===== config.mk =====
export PLATFORM = ihp-sg13g2
export DESIGN_NAME = reaction_controller_flat
export DESIGN_NICKNAME = d
export VERILOG_FILES = /design/src/rtl/reaction_controller_pkg.sv /design/src/rtl/reaction_controller_if.sv /design/src/rtl/reaction_controller_lfsr16.sv /design/src/rtl/reaction_controller.sv /design/src/flat_wrapper.sv
export SDC_FILE = /design/constraint.sdc
export NUM_CORES = 1
export LEC_CHECK = 0
export BUFFER_PORTS_ARGS = -buffer_cell sg13g2_buf_1
export CORE_ASPECT_RATIO = 1.1
export CORE_UTILIZATION = 35
export DETAILED_ROUTE_END_ITERATION = 7
export GPL_ROUTABILITY_DRIVEN = 0
export HOLD_SLACK_MARGIN = 0.12
export PLACE_DENSITY_LB_ADDON = 0.1
export SYNTH_ARGS = -nofsm -noshare
export SYNTH_HDL_FRONTEND = slang
export SYNTH_SLANG_ARGS = --single-unit

===== constraint.sdc =====
create_clock -name clk -period 1.5 [get_ports clk]
set_clock_uncertainty 0.1 [all_clocks]
set_input_delay 0.375 -clock clk [delete_from_list [all_inputs] [get_ports clk]]
set_output_delay 0.375 -clock clk [all_outputs]
set_load 0.01 [all_outputs]

===== src/rtl/reaction_controller_pkg.sv =====
// Shared types and constants for the reaction-time trial controller and its LFSR.
// Pure declarations; no latency, no flow control.
package reaction_pkg;

  typedef enum logic [1:0] {
    IDLE = 2'b00,
    WAIT = 2'b01,
    LIT  = 2'b10
  } state_t;

  localparam int          RESULT_W          = 14;
  // Taps for x^16+x^14+x^13+x^11+1 in a shift-left Fibonacci register
  localparam logic [15:0] LFSR_TAPS         = 16'hB400;
  localparam logic [15:0] LFSR_DEFAULT_SEED = 16'hACE1;

  function automatic logic [15:0] lfsr_next(input logic [15:0] s);
    return {s[14:0], ^(s & LFSR_TAPS)};
  endfunction

endpackage


===== src/rtl/reaction_controller_if.sv =====
// Button/tick inputs and trial result outputs of the reaction controller.
// Level signals only; no handshake, consumer samples every clk.
interface reaction_if;
  import reaction_pkg::*;

  logic                tick_ms;
  logic                start;
  logic                stop;
  logic                led;
  logic                busy;
  logic [RESULT_W-1:0] result;
  logic                result_valid;
  logic                early;
  logic                timeout;

  modport master (
    output tick_ms, start, stop,
    input  led, busy, result, result_valid, early, timeout
  );

  modport slave (
    input  tick_ms, start, stop,
    output led, busy, result, result_valid, early, timeout
  );

endinterface


===== src/rtl/reaction_controller_lfsr16.sv =====
// Free-running 16-bit Fibonacci LFSR, advances every clk outside reset.
// Output is the register itself; no backpressure.
module lfsr16
  import reaction_pkg::*;
#(
  parameter logic [15:0] SEED = LFSR_DEFAULT_SEED
) (
  input  logic        clk,
  input  logic        rst,
  output logic [15:0] q_o
);

  logic [15:0] lfsr_q;

  always_ff @(posedge clk) begin
    if (rst) lfsr_q <= SEED;
    else     lfsr_q <= lfsr_next(lfsr_q);
  end

  assign q_o = lfsr_q;

endmodule


===== src/rtl/reaction_controller.sv =====
// Reaction-time trial sequencer: random delay, LED, ms count until stop press.
// All outputs registered, one clk after the causing input; inputs never stalled.
module reaction_controller
  import reaction_pkg::*;
#(
  parameter int          MIN_DELAY_MS = 1000,
  parameter int          RAND_BITS    = 11,
  parameter int          MAX_RT_MS    = 9999,
  parameter logic [15:0] LFSR_SEED    = 16'hACE1
) (
  input logic   clk,
  input logic   rst,
  reaction_if.slave bus
);

  if ((MIN_DELAY_MS + (1 << RAND_BITS) - 1 > 16383) || (MAX_RT_MS > 16383) ||
      (MIN_DELAY_MS < 1) || (RAND_BITS < 1) || (RAND_BITS > 14)) begin : g_bad_params
    $error("reaction_controller: delay or timeout parameters do not fit 14-bit counters");
  end

  localparam logic [RESULT_W-1:0] RT_MAX  = RESULT_W'(MAX_RT_MS);
  localparam logic [RESULT_W-1:0] RT_LAST = RESULT_W'(MAX_RT_MS - 1);
  localparam logic [RESULT_W-1:0] DLY_MIN = RESULT_W'(MIN_DELAY_MS);

  logic [15:0]         lfsr_q;
  logic                lfsr_unused;
  state_t              state_q;
  logic                start_q, stop_q;
  logic                led_q, busy_q, result_valid_q, early_q, timeout_q;
  logic [RESULT_W-1:0] result_q, delay_cnt_q, rt_cnt_q;
  logic [RESULT_W-1:0] delay_cnt_d;
  logic                start_rise, stop_rise;

  lfsr16 #(.SEED(LFSR_SEED)) u_lfsr (
    .clk (clk),
    .rst (rst),
    .q_o (lfsr_q)
  );

  assign lfsr_unused = ^lfsr_q;
  assign start_rise  = bus.start & ~start_q;
  assign stop_rise   = bus.stop & ~stop_q;
  assign delay_cnt_d = DLY_MIN + RESULT_W'(lfsr_q[RAND_BITS-1:0]);

  always_ff @(posedge clk) begin
    if (rst) begin
      state_q        <= IDLE;
      start_q        <= 1'b0;
      stop_q         <= 1'b0;
      led_q          <= 1'b0;
      busy_q         <= 1'b0;
      result_q       <= '0;
      result_valid_q <= 1'b0;
      early_q        <= 1'b0;
      timeout_q      <= 1'b0;
      delay_cnt_q    <= '0;
      rt_cnt_q       <= '0;
    end else begin
      start_q <= bus.start;
      stop_q  <= bus.stop;
      case (state_q)
        IDLE: begin
          led_q  <= 1'b0;
          busy_q <= 1'b0;
          if (start_rise) begin
            delay_cnt_q    <= delay_cnt_d;
            result_valid_q <= 1'b0;
            early_q        <= 1'b0;
            timeout_q      <= 1'b0;
            busy_q         <= 1'b1;
            state_q        <= WAIT;
          end
        end
        WAIT: begin
          // Level test: a stop button already held at start is a false start
          if (bus.stop) begin
            early_q        <= 1'b1;
            result_q       <= '0;
            result_valid_q <= 1'b0;
            busy_q         <= 1'b0;
            state_q        <= IDLE;
          end else if (bus.tick_ms) begin
            if (delay_cnt_q == RESULT_W'(1)) begin
              rt_cnt_q <= '0;
              led_q    <= 1'b1;
              state_q  <= LIT;
            end else begin
              delay_cnt_q <= delay_cnt_q - RESULT_W'(1);
            end
          end
        end
        LIT: begin
          if (stop_rise) begin
            result_q       <= rt_cnt_q;
            result_valid_q <= 1'b1;
            led_q          <= 1'b0;
            busy_q         <= 1'b0;
            state_q        <= IDLE;
          end else if (bus.tick_ms) begin
            if (rt_cnt_q == RT_LAST) begin
              result_q       <= RT_MAX;
              timeout_q      <= 1'b1;
              result_valid_q <= 1'b1;
              led_q          <= 1'b0;
              busy_q         <= 1'b0;
              state_q        <= IDLE;
            end else begin
              rt_cnt_q <= rt_cnt_q + RESULT_W'(1);
            end
          end
        end
        default: begin
          state_q        <= IDLE;
          led_q          <= 1'b0;
          busy_q         <= 1'b0;
          result_q       <= '0;
          result_valid_q <= 1'b0;
          early_q        <= 1'b0;
          timeout_q      <= 1'b0;
        end
      endcase
    end
  end

  assign bus.led          = led_q;
  assign bus.busy         = busy_q;
  assign bus.result       = result_q;
  assign bus.result_valid = result_valid_q;
  assign bus.early        = early_q;
  assign bus.timeout      = timeout_q;

endmodule


===== src/flat_wrapper.sv =====
// flat-port wrapper written by rule: the top's interface ports become plain ports
module reaction_controller_flat import reaction_pkg::*;
#(
  parameter int          MIN_DELAY_MS = 1000,
  parameter int          RAND_BITS    = 11,
  parameter int          MAX_RT_MS    = 9999,
  parameter logic [15:0] LFSR_SEED    = 16'hACE1
)
  (clk, rst, bus_tick_ms, bus_start, bus_stop, bus_led, bus_busy, bus_result, bus_result_valid, bus_early, bus_timeout);
  reaction_if bus_i ();
  input logic clk;
  input logic rst;
  input wire logic [$bits(bus_i.tick_ms)-1:0] bus_tick_ms;
  input wire logic [$bits(bus_i.start)-1:0] bus_start;
  input wire logic [$bits(bus_i.stop)-1:0] bus_stop;
  output wire logic [$bits(bus_i.led)-1:0] bus_led;
  output wire logic [$bits(bus_i.busy)-1:0] bus_busy;
  output wire logic [$bits(bus_i.result)-1:0] bus_result;
  output wire logic [$bits(bus_i.result_valid)-1:0] bus_result_valid;
  output wire logic [$bits(bus_i.early)-1:0] bus_early;
  output wire logic [$bits(bus_i.timeout)-1:0] bus_timeout;
  assign bus_i.tick_ms = bus_tick_ms;
  assign bus_i.start = bus_start;
  assign bus_i.stop = bus_stop;
  assign bus_led = bus_i.led;
  assign bus_busy = bus_i.busy;
  assign bus_result = bus_i.result;
  assign bus_result_valid = bus_i.result_valid;
  assign bus_early = bus_i.early;
  assign bus_timeout = bus_i.timeout;
  reaction_controller #(.MIN_DELAY_MS(MIN_DELAY_MS), .RAND_BITS(RAND_BITS), .MAX_RT_MS(MAX_RT_MS), .LFSR_SEED(LFSR_SEED)) u_core (.clk(clk), .rst(rst), .bus(bus_i));
endmodule

After elaboration in Yosys (flattened, before gate mapping). Index checks and enable logic that the tools add are counted.

Logic and storage cells: 97. Register bits after elaboration: 67. Output and inout bits: 19.

$add $sub $neg: 3. Equal/unequal tests: 18. Bitwise logic cells: 7. Reduce and logical (&&, ||, !) cells: 13. Mux-type cells: 44.

Operators by type and width (count): $mux 14 (14); $pmux 14 s2 (2); $pmux 14 s3 (1); $reduce_and 5->1 (4); $reduce_xor 16->1 (1); $add 14x1->14 const B (1); $eq 14x1->1 const B (1); $eq 14x14->1 const B (1); $mux 1 (14); $mux 2 (7); $ne 2x2->1 const B (7); $sub 14x1->14 const B (1); $add 10x11->12 const A (1); $pmux 1 s3 (4); $reduce_and 4->1 (2); $reduce_and 7->1 (1); $ne 2x1->1 const B (3); $ne 3x2->1 const B (2); $pmux 2 s3 (1); $reduce_and 3->1 (2); $not 1->1 (5); $reduce_bool 2->1 (2); $ne 3x1->1 const B (1); $ne 3x3->1 const B (1); other kinds (5) (6).

Longest topological paths before layout. Gate-level depths: netlist of the first run.

Depth after elaboration: 5. Mapped depth: 10. Gate-level depth less buffers: 6.

Hierarchy. Synthesis of the first run repeated with hierarchy kept, for this count alone.

Cells, all modules: 369. Area total of the unflattened synthesis: 6121.7 µm².

By module, submodules not included: reaction_controller (instances 1, cells each 332, area each 5127.5 µm²); lfsr16 (instances 1, cells each 37, area each 994.3 µm²).

Least setup slack after synthesis of the first run. No wires, ideal clock.

Kind: input to register. Start point: input bus_stop. End point: register u_core.result_q[10] (netlist: u_core.bus.result[10]). Slack: -0.054 ns. Setup time: 0.119 ns. Buffers on the path: 4. Required time: 1.281 ns. Cell stages on the path: 10. Data arrival time: 1.335 ns. Cells stage by stage: buf_1 > nand2b_1 > buf_1 > nand2_1 > inv_1 > and2_1 > buf_1 > buf_1 > nor2_1 > a21o_1.

Word-level cells in the longest chain between the ends: 3.

Ends and longest elaborated chain: start, declared (RTL line flat_wrapper.sv:15) `input wire logic [$bits(bus_i.stop)-1:0] bus_stop;`; $and 1x1->1 (RTL line reaction_controller.sv:42) `assign stop_rise = bus.stop & ~stop_q;`; $ne 3x1->1 (no source line) (tied with other cells); $reduce_and 4->1 (no source line) or $pmux 14 s3 (tied branches); end signal, assigned (RTL line reaction_controller.sv:94) `result_q <= rt_cnt_q;`; end, declared (RTL line reaction_controller.sv:30) `logic [RESULT_W-1:0] result_q, delay_cnt_q, rt_cnt_q;`.

Several ways; a longest one is shown, not always the timed one. A chain may end at the register's enable or synchronous reset.

Worst setup path after layout of the first run.
Start point: register u_core.delay_cnt_q[6]. End point: register u_core.rt_cnt_q[12].

Word-level cells in the longest chain between the ends: 3.

Ends and longest elaborated chain: start, declared (RTL line reaction_controller.sv:30); start signal, assigned (RTL line reaction_controller.sv:66) `delay_cnt_q <= delay_cnt_d;`; start signal, assigned (RTL line reaction_controller.sv:88) `delay_cnt_q <= delay_cnt_q - RESULT_W'(1);`; $eq 14x1->1 (RTL line reaction_controller.sv:83) `if (delay_cnt_q == RESULT_W'(1)) begin`; $ne 2x1->1 (no source line); $reduce_and 7->1 (no source line); end signal, assigned (RTL line reaction_controller.sv:108) `rt_cnt_q <= rt_cnt_q + RESULT_W'(1);`; end, declared (RTL line reaction_controller.sv:30).

Every way passes these cells.

==> results of run 1 <==
## cell usage after synthesis (all sizes together)
| library cell | instances | area, µm² |
|---|---|---|
| nand3b | 2 | 25.4 |
| or2 | 13 | 120 |
| xnor2 | 6 | 87.1 |
| a21o | 21 | 267 |
| mux2 | 1 | 18.1 |
| nand2b | 9 | 81.6 |
| a22oi | 10 | 108 |
| nand2 | 17 | 123 |
| nor3 | 8 | 72.6 |
| nand3 | 7 | 63.5 |
| tiehi | 1 | 7.26 |
| or3 | 8 | 102 |
| a21oi | 27 | 250 |
| inv | 14 | 76.2 |
| o21ai | 36 | 327 |
| or4 | 3 | 43.5 |
| nor2 | 39 | 283 |
| and4 | 1 | 14.5 |
| nor2b | 16 | 145 |
| dfrbpq | 67 | 3280 |
| a221oi | 2 | 29.0 |
| nor4 | 9 | 120 |
| and3 | 2 | 25.4 |
| buf | 21 | 160 |
| and2 | 15 | 136 |
| nand4 | 3 | 32.7 |
| xor2 | 7 | 102 |
## layout by cell type (no fill, tap or decap)
cell,instances
xnor2_1,6
dfrbpq_1,65
a221oi_1,2
and3_1,2
a21o_1,20
nor3_1,7
nor2b_1,16
nor4_2,3
and2_1,15
nand2_1,17
inv_1,27
tiehi,67
and4_1,1
or4_1,3
o21ai_1,36
mux2_1,1
buf_4,4
buf_2,6
buf_8,22
nand2b_1,9
or3_1,8
nor2_1,36
xor2_1,7
nand3_1,7
buf_1,88
or2_2,1
a22oi_1,10
a21o_2,1
dfrbpq_2,2
dlygate4sd3_1,1
nand3b_1,2
a21oi_1,23
nand4_1,3
nor2_2,3
nor4_1,6
or2_1,12
nor3_2,1
a21oi_2,4
## layer usage
layer / share of wire / global-route usage
Metal5: 0 / 0
Metal4: 0.020 / 0
Metal3: 0.42 / 0.0849
Metal2: 0.56 / 0.142
## registers in the layout, indices dropped and copies added, names as in the netlist, 2 cells and up
name / flops
u_core.bus.result: 14
u_core.rt_cnt_q: 14
u_core.u_lfsr.q_o: 16
u_core.delay_cnt_q: 14
u_core.state_q: 2
## final cells by class
type / instances / share of cell area
sequential: 67 / 0.420
multi-input combinational: 262 / 0.335
timing repair buffer: 104 / 0.114
tie: 67 / 0.0621
clock buffer: 17 / 0.0501
inverter: 14 / 0.00973
clock inverter: 13 / 0.00904
## worst max-delay path by stage
stage,startpoint,slack (ns),end
global placement,u_core.delay_cnt_q[9]$_SDFFE_PP0P_,-0.01,u_core.rt_cnt_q[12]$_SDFFE_PP0P_
CTS,u_core.delay_cnt_q[6]$_SDFFE_PP0P_,-0.05,u_core.rt_cnt_q[12]$_SDFFE_PP0P_
floorplan,u_core.delay_cnt_q[4]$_SDFFE_PP0P_,-0.03,u_core.rt_cnt_q[5]$_SDFFE_PP0P_
detailed placement,u_core.delay_cnt_q[9]$_SDFFE_PP0P_,-0.04,u_core.rt_cnt_q[12]$_SDFFE_PP0P_
global route,u_core.delay_cnt_q[6]$_SDFFE_PP0P_,-0.18,u_core.rt_cnt_q[12]$_SDFFE_PP0P_
finish,u_core.delay_cnt_q[6]$_SDFFE_PP0P_,0.02,u_core.rt_cnt_q[12]$_SDFFE_PP0P_
## stage by stage
stage / hold slack, ns / setup TNS, ns / instances / utilization
after floorplan: 0.146 / -0.120 / 431 / -
after global placement: 0.149 / -0.0120 / 503 / 0.423
after detailed placement: 0.150 / -0.0719 / 503 / 0.423
after CTS: 0.137 / -0.195 / 537 / 0.454
after global routing: 0.126 / -2.22 / 544 / 0.459
final: 0.149 / 0 / 544 / 0.459
## worst register-to-register path: cells and delay by family, from the launching register on
family / cells / stage delay [ns]
buf+inv: 2 / 0.20
flops: 1 / 0.19
compound gates: 3 / 0.30
simple gates: 3 / 0.58
## logic make-up (layout without fill, tap and decap cells)
logic type             after synthesis  in the layout  synth area share
AO/OA/AOI/OAI                       96             96             0.161
XOR/XNOR                            13             13            0.0309
buffers and inverters               35            148            0.0387
flip-flops                          67             67             0.538
multiplexers                         1              1           0.00297
other                                1             67           0.00119
AND/OR/NAND/NOR                    152            152             0.227
## timing repair
action	CTS	global route
resized for setup	4	9
hold buffers	1	0
pin swaps	10	7
setup endpoints to repair	6	26
endpoints found under the hold margin	1	0
setup buffers	4	7
## report_power, final
part	switching, W	internal, W	total (W)
clock	0.000533	0.000829	0.00136
sequential	0.0000301	0.00248	0.00251
combinational	0.000188	0.000146	0.000334
==> results.json, run 1 <==
{
  "status": "complete, but fails checks",
  "violations": "fanout limit",
  "synthToLayoutAreaGrowth_pct": 28.3,
  "ys_types": 31,
  "max_cap_violations": 0,
  "hold-path-cell-count": 2,
  "die_area_um2": 27900,
  "grt_pass1_wl_um": 17600,
  "post-place-ws_ns": -0.0367,
  "synthesis.area_um2": 6100,
  "crit_slowest_cell": "nor4_2",
  "clkTransAtPathRegs_ns": 0.03,
  "drive_gt1_frac": 0.0864,
  "place_hpwl_um": 8240,
  "pin_count": 24,
  "fp.dieH_um": 173,
  "slowest_delay_ns": 0.21,
  "track_usage": 0.0551,
  "relSlewSlack": 0.892,
  "coreArea_um2": 17000,
  "fill_cells": 1048,
  "hp-class": "primary input to flop",
  "design_area_um2": 7830,
  "dr.pass1.iters": 4,
  "viasPerCell": 5.27,
  "drtAntennaViolNets": 0,
  "power.density_nw_per_um2": 538,
  "grt_pass1_vias": 2940,
  "root_buffer": "buf_4",
  "wl_metal4_um": 215,
  "hold_viol": 0,
  "final_nets": 538,
  "grt.overflow.total": 0,
  "clock_path_buffers": 2,
  "htreeDepth": 4,
  "antenna_found_initial": 0,
  "synth_seq_area_share": 0.538,
  "fmax_mhz": 676,
  "clock_latency_ns": 0.33,
  "grt_max_degree": 17,
  "setup_ws_ns": 0.0204,
  "leakage_nw": 609,
  "fin_crit_sh": 0.986,
  "cts_tree": "built",
  "worst-path-stages": 8,
  "hold_end": "u_core.stop_q$_SDFF_PP0_",
  "synth-seq-cells": 67,
  "worst_setup_path_start_kind": "flop",
  "worst-path-max-fanout": 7,
  "setup_viol": 0,
  "placed_cell_area_um2": 7210,
  "avgSynthCellArea_um2": 16.7,
  "rr_startpoint": "u_core.delay_cnt_q[6]$_SDFFE_PP0P_",
  "worstReg2RegEnd": "u_core.rt_cnt_q[12]$_SDFFE_PP0P_",
  "crit_family": "simple AND/OR/NAND/NOR gates",
  "wl_metal2_um": 6030,
  "multi_input_area_um2": 2620,
  "reg2reg_depth": 8,
  "arrival_ns": 1.59,
  "antennaDiodeCount": 0,
  "drc": 0,
  "worst-setup-path-type": "flop to flop",
  "path_cells": "nor4_2 -> nand4_1 -> nor4_2 -> o21ai_1 -> buf_4 -> buf_8 -> o21ai_1 -> a21oi_1",
  "numCtsBuffers": 17,
  "worstHoldStart": "bus_stop",
  "drt_iter0_markers": 118,
  "clkSinkCount": 67,
  "rows": 36,
  "cp.required_ns": 1.61,
  "start_util": 0.358,
  "wl_metal3_um": 4470,
  "rsz0062_at_grt": "true",
  "port_buffers": 23,
  "tapCellCount": 0,
  "seqCellArea_um2": 3290,
  "syn_inst": 365,
  "rrSetupSlack_ns": 0.02,
  "tightest_slew_ns": 0.271,
  "ir_drop_v": 0.00607,
  "drv_fanout": 1,
  "finalPower_w": 0.00421,
  "routedWlPerCell_um": 19.7,
  "final_max_slew_viol_count": 0,
  "drt-total-wl_um": 10700,
  "die_x_um": 161,
  "crit_buf_inv": 2,
  "critPathCaptureType": "flop",
  "vias": 2866,
  "fin_crit_ns": 1.48,
  "yosysWarnings": 1
}
Note: power is estimated with default switching activity, not from simulation.
==> run 2, diff against run 1 <==
--- a/config.mk
+++ b/config.mk
@@ -7,7 +7,8 @@
 export LEC_CHECK = 0
 export BUFFER_PORTS_ARGS = -buffer_cell sg13g2_buf_1
 export CORE_ASPECT_RATIO = 1.1
-export CORE_UTILIZATION = 35
+export CORE_UTILIZATION = 55
+export CTS_BUF_LIST = sg13g2_buf_4
 export DETAILED_ROUTE_END_ITERATION = 7
 export GPL_ROUTABILITY_DRIVEN = 0
 export HOLD_SLACK_MARGIN = 0.12
==> run 2 against run 1 <==
  * The run ends with fanout limit, setup timing unresolved
  * Worst setup slack lost 0.083 ns
  * Cell count increased by 0.37%
  * Sequential power hardly changed
  * Sequential cell count unchanged
  * Combinational power up 4%
  * Worst hold slack gained 0.015 ns
  * Clock power fell by 35%
  * First-iteration DRC count up 71%
  * Final area is 1.9% lower
  * Die area shrank 29%
  * Maximum frequency shrank 5.3%
  * Largest power group unchanged
  * Highest routed layer unchanged
==> results.json, run 2 (same netlist as run 1, synthesis figures left out) <==
{
  "grt_pass1_wl_um": 17000,
  "crit_buf_inv": 4,
  "drtAntennaViolNets": 0,
  "grt_pass1_vias": 2939,
  "routedWlPerCell_um": 18.9,
  "leakage_nw": 212,
  "rsz0062_at_grt": "true",
  "wl_metal4_um": 412,
  "placed_cell_area_um2": 7130,
  "clock_latency_ns": 0.29,
  "start_util": 0.577,
  "clock_path_buffers": 2,
  "cp_common_cell": "buf_2",
  "drive_gt1_frac": 0.0971,
  "wl_metal3_um": 4130,
  "relSlewSlack": 0.909,
  "numCtsBuffers": 17,
  "final_cell_mix": "buf_1, tiehi, dfrbpq_1, nor2_1, o21ai_1",
  "setup_ws_ns": -0.0628,
  "track_usage": 0.0765,
  "die_area_um2": 19700,
  "place_inst": 501,
  "cp.required_ns": 1.57,
  "synthToLayoutAreaGrowth_pct": 25.8,
  "drt_iter0_markers": 202,
  "arrival_ns": 1.63,
  "place_hpwl_um": 7880,
  "clkTransAtPathRegs_ns": 0.04,
  "final_nets": 540,
  "tapCellCount": 0,
  "path_cells": "nor4_2 -> nand4_1 -> buf_2 -> buf_1 -> buf_8 -> a21o_2 -> buf_2 -> and2_1 -> a22oi_1 -> nor2_1",
  "power.density_nw_per_um2": 487,
  "port_buffers": 23,
  "critPathCaptureType": "flop",
  "max_cap_violations": 0,
  "grt.overflow.total": 0,
  "dr.pass1.iters": 4,
  "tightest_slew_ns": 0.228,
  "clkSinkCount": 67,
  "coreArea_um2": 10600,
  "vias": 2927,
  "crit_slowest_cell": "nor4_2",
  "rows": 28,
  "largest_reg_flops": 16,
  "post-place-ws_ns": -0.0728,
  "worst_setup_path_start_kind": "flop",
  "drc": 0,
  "root_buffer": "buf_4",
  "stdcell_count": 546,
  "worst-path-max-fanout": 6,
  "worst-setup-path-type": "flop to flop",
  "drv_fanout": 1,
  "fin_hold_ws_ns": 0.164,
  "hold_viol": 0,
  "antenna_found_initial": 0,
  "pin_count": 24,
  "slowest_delay_ns": 0.20,
  "grt_max_degree": 17,
  "status": "complete, but fails checks",
  "antennaDiodeCount": 0,
  "fin_crit_ns": 1.56,
  "cts_tree": "built",
  "crit_family": "simple AND/OR/NAND/NOR gates",
  "design_area_um2": 7680,
  "fin_crit_sh": 1.04,
  "die_x_um": 135,
  "htreeDepth": 4,
  "violations": "fanout limit, setup timing",
  "wl_metal2_um": 5780,
  "hp-class": "flop to flop",
  "fp.dieH_um": 145,
  "setup_viol": 15,
  "viasPerCell": 5.36,
  "fmax_mhz": 640,
  "ir_drop_v": 0.00459,
  "drt-total-wl_um": 10300,
  "final_common_cell": "buf_1",
  "final_max_slew_viol_count": 0
}
run 2: worst reg2reg max path: stages (launching register included):
cell and delay (ns):
dfrbpq_2 0.19, nor4_2 0.20, nand4_1 0.15, buf_2 0.11, buf_1 0.08, buf_8 0.08, a21o_2 0.18, buf_2 0.09
and2_1 0.08, a22oi_1 0.11, nor2_1 0.06
run 2: timing repair:
item,4_1_cts,5_1_grt
resized for setup,7,18
hold endpoints to repair,0,1
hold buffers,0,1
setup buffers,8,6
setup endpoints to repair,12,42
pin swaps,11,13
run 2: final timing paths:
path | startpoint | end | slack (ns) | cells past startpoint
setup / recovery | u_core.delay_cnt_q[4]$_SDFFE_PP0P_ | u_core.delay_cnt_q[12]$_SDFFE_PP0P_ | -0.06 | 10
setup reg to reg | u_core.delay_cnt_q[4]$_SDFFE_PP0P_ | u_core.delay_cnt_q[12]$_SDFFE_PP0P_ | -0.06 | 10
hold / removal | u_core.u_lfsr.q_o[11]$_SDFF_PP1_ | u_core.u_lfsr.q_o[12]$_SDFF_PP0_ | 0.16 | 1
hold reg to reg | u_core.u_lfsr.q_o[11]$_SDFF_PP1_ | u_core.u_lfsr.q_o[12]$_SDFF_PP0_ | 0.16 | 1
run 2: final cells by class:
cell class,instances,area [µm²]
inverter,14,76.2
clock inverter,13,70.8
timing repair buffer,106,885
sequential,67,3290
fill,536,2890
clock buffer,17,247
tie,67,486
multi-input combinational,262,2620
run 2: power by group:
group          switching, W  internal [W]
registers         0.0000283       0.00248
clock network      0.000445      0.000438
logic              0.000196      0.000151
total              0.000669       0.00307
run 2: stage by stage:
step / power, W / TNS (ns) / util
after global routing: 0.00388 / -2.36 / 0.726
after detailed placement: 0.00285 / -0.207 / 0.675
after CTS: 0.00373 / -0.479 / 0.713
final: 0.00374 / -0.424 / 0.726
after floorplan: 0.00274 / -0.120 / -
after global placement: 0.00284 / -0.0823 / 0.675
run 2: per-layer routing:
metal / global-route usage / share of wire
Metal3: 0.113 / 0.40
Metal2: 0.201 / 0.56
Metal5: 0 / 0
Metal4: 0.000920 / 0.040
==> run 3, diff against run 2 <==
--- a/config.mk
+++ b/config.mk
@@ -7,11 +7,13 @@
 export LEC_CHECK = 0
 export BUFFER_PORTS_ARGS = -buffer_cell sg13g2_buf_1
 export CORE_ASPECT_RATIO = 1.1
+export CORE_MARGIN = 25
 export CORE_UTILIZATION = 55
 export CTS_BUF_LIST = sg13g2_buf_4
 export DETAILED_ROUTE_END_ITERATION = 7
 export GPL_ROUTABILITY_DRIVEN = 0
 export HOLD_SLACK_MARGIN = 0.12
+export MAX_ROUTING_LAYER = Metal4
 export PLACE_DENSITY_LB_ADDON = 0.1
 export SYNTH_ARGS = -nofsm -noshare
 export SYNTH_HDL_FRONTEND = slang
==> run 3 against run 2 <==
  * The flow finishes with violations (fanout limit)
  * Final area down 0.17%
  * Sequential share of layout area about the same
  * Combinational power down 4%
  * Clock power down 2%
  * Sequential power about the same
  * Non-clock buffer count unchanged
  * Global-route usage up 1.1 points
  * Register-to-register slack better by 0.07 ns
  * Total power down 0.86%
  * Clock-buffer cell count unchanged
  * Critical endpoint is now u_core.rt_cnt_q[4]$_SDFFE_PP0P_
==> results.json, run 3 (same netlist as run 1, synthesis figures left out) <==
{
  "setup_viol": 0,
  "arrival_ns": 1.55,
  "worstHoldStart": "bus_start",
  "cts_tree": "built",
  "antennaDiodeCount": 0,
  "wl_metal3_um": 4240,
  "final_cell_mix": "buf_1, tiehi, dfrbpq_1, nor2_1, o21ai_1",
  "die_x_um": 150,
  "synthToLayoutAreaGrowth_pct": 25.6,
  "fin_hold_ws_ns": 0.156,
  "power.density_nw_per_um2": 483,
  "critPathCaptureType": "flop",
  "final_common_cell": "buf_1",
  "root_buffer": "buf_4",
  "leakage_nw": 213,
  "relSlewSlack": 0.886,
  "final_nets": 540,
  "fill_cells": 527,
  "fin_crit_sh": 0.996,
  "rows": 28,
  "crit_slowest_cell": "dfrbpq_2",
  "hold_viol": 0,
  "numCtsBuffers": 17,
  "tapCellCount": 0,
  "dr.pass1.iters": 4,
  "clock_latency_ns": 0.28,
  "worstReg2RegEnd": "u_core.rt_cnt_q[4]$_SDFFE_PP0P_",
  "place_hpwl_um": 8190,
  "grt_pass1_wl_um": 17400,
  "post-place-ws_ns": -0.0688,
  "grt_max_degree": 17,
  "place_inst": 504,
  "tightest_slew_ns": 0.285,
  "worst-setup-path-type": "flop to flop",
  "ir_drop_v": 0.00400,
  "status": "complete, but fails checks",
  "drtAntennaViolNets": 0,
  "drc": 0,
  "max_cap_violations": 0,
  "viasPerCell": 5.38,
  "wl_metal4_um": 383,
  "slowest_delay_ns": 0.19,
  "clock_path_buffers": 2,
  "track_usage": 0.0870,
  "setup_ws_ns": 0.00655,
  "coreArea_um2": 10600,
  "antenna_found_initial": 0,
  "clkSinkCount": 67,
  "hold-path-cell-count": 2,
  "rrSetupSlack_ns": 0.007,
  "setup_tns_ns": 0,
  "finalPower_w": 0.00370,
  "pin_count": 24,
  "final_max_slew_viol_count": 0,
  "hold_end": "u_core.start_q$_SDFF_PP0_",
  "drt_iter0_markers": 220,
  "port_buffers": 23,
  "routedWlPerCell_um": 19.5,
  "cp_common_cell": "nor4_2",
  "htreeDepth": 4,
  "hp-class": "primary input to flop",
  "fp.dieH_um": 160,
  "largest_reg_flops": 16,
  "vias": 2940,
  "reg2reg_depth": 8,
  "worst-path-max-fanout": 7,
  "rr_startpoint": "u_core.delay_cnt_q[5]$_SDFFE_PP0P_",
  "drive_gt1_frac": 0.0916,
  "stdcell_count": 546,
  "start_util": 0.577,
  "fmax_mhz": 670,
  "rsz0062_at_grt": "true",
  "grt_pass1_vias": 2959,
  "violations": "fanout limit",
  "clkTransAtPathRegs_ns": 0.04,
  "worst_setup_path_start_kind": "flop",
  "die_area_um2": 24100,
  "drt-total-wl_um": 10600,
  "path_cells": "nor4_2 -> nand4_1 -> nor4_2 -> buf_1 -> o21ai_1 -> buf_4 -> or3_1 -> a21oi_2",
  "wl_metal2_um": 6010,
  "drv_fanout": 1,
  "cp.required_ns": 1.55,
  "fin_crit_ns": 1.49,
  "grt.overflow.total": 0
}
-- run 3: cell count changes in the layout (fill, tap and decap cells not counted), sizes merged --
cell	previous run	this run
dlygate4sd3	1	0
buf	122	123
-- run 3: repair_timing --
action                     CTS  global route
hold buffers                 0             0
hold endpoints to repair     0             0
pin swaps                    5            11
resized for setup            4            16
setup endpoints to repair   15            38
setup buffers                2            10
-- run 3: per-stage QoR --
stage                     utilization  instance area, µm²
final                           0.725                7660
after global routing            0.725                7660
after detailed placement        0.678                7170
after global placement          0.678                7170
after floorplan                     -                6590
after CTS                       0.713                7530
-- run 3: how the worst max path moves through the flow --
stage | endpoint | start | cells after the start
global placement | u_core.rt_cnt_q[8]$_SDFFE_PP0P_ | bus_stop | 9
detailed placement | u_core.rt_cnt_q[12]$_SDFFE_PP0P_ | u_core.delay_cnt_q[8]$_SDFFE_PP0P_ | 7
floorplan | u_core.rt_cnt_q[5]$_SDFFE_PP0P_ | u_core.delay_cnt_q[4]$_SDFFE_PP0P_ | 6
global route | u_core.rt_cnt_q[13]$_SDFFE_PP0P_ | u_core.delay_cnt_q[5]$_SDFFE_PP0P_ | 8
finish | u_core.rt_cnt_q[4]$_SDFFE_PP0P_ | u_core.delay_cnt_q[5]$_SDFFE_PP0P_ | 8
CTS | u_core.rt_cnt_q[12]$_SDFFE_PP0P_ | u_core.delay_cnt_q[4]$_SDFFE_PP0P_ | 7
-- run 3: area by class of cell --
cell class	instances	area (µm²)	share of cell area
Sequential cell	67	3290	0.429
Timing Repair Buffer	106	855	0.112
Tie cell	67	486	0.0634
Clock inverter	13	70.8	0.00923
Clock buffer	17	247	0.0322
Multi-Input combinational cell	262	2640	0.345
Inverter	14	76.2	0.00994
-- run 3: where the power goes --
part / total [W] / internal (W) / switching (W)
clock network: 0.000864 / 0.000438 / 0.000426
registers: 0.00251 / 0.00248 / 0.0000287
logic: 0.000332 / 0.000140 / 0.000192
-- run 3: worst max-delay path, delay by kind of cell (launching register included) --
kind	cells	cell delay, ns
simple gates	4	0.71
compound gates	2	0.15
flops	1	0.19
buf+inv	2	0.22
-- run 3: metal layers --
layer	share of wire	up-vias	GRT usage
Metal2	0.57	1272	0.167
Metal5	0	-	-
Metal1	-	1593	-
Metal3	0.40	75	0.0928
Metal4	0.036	0	0
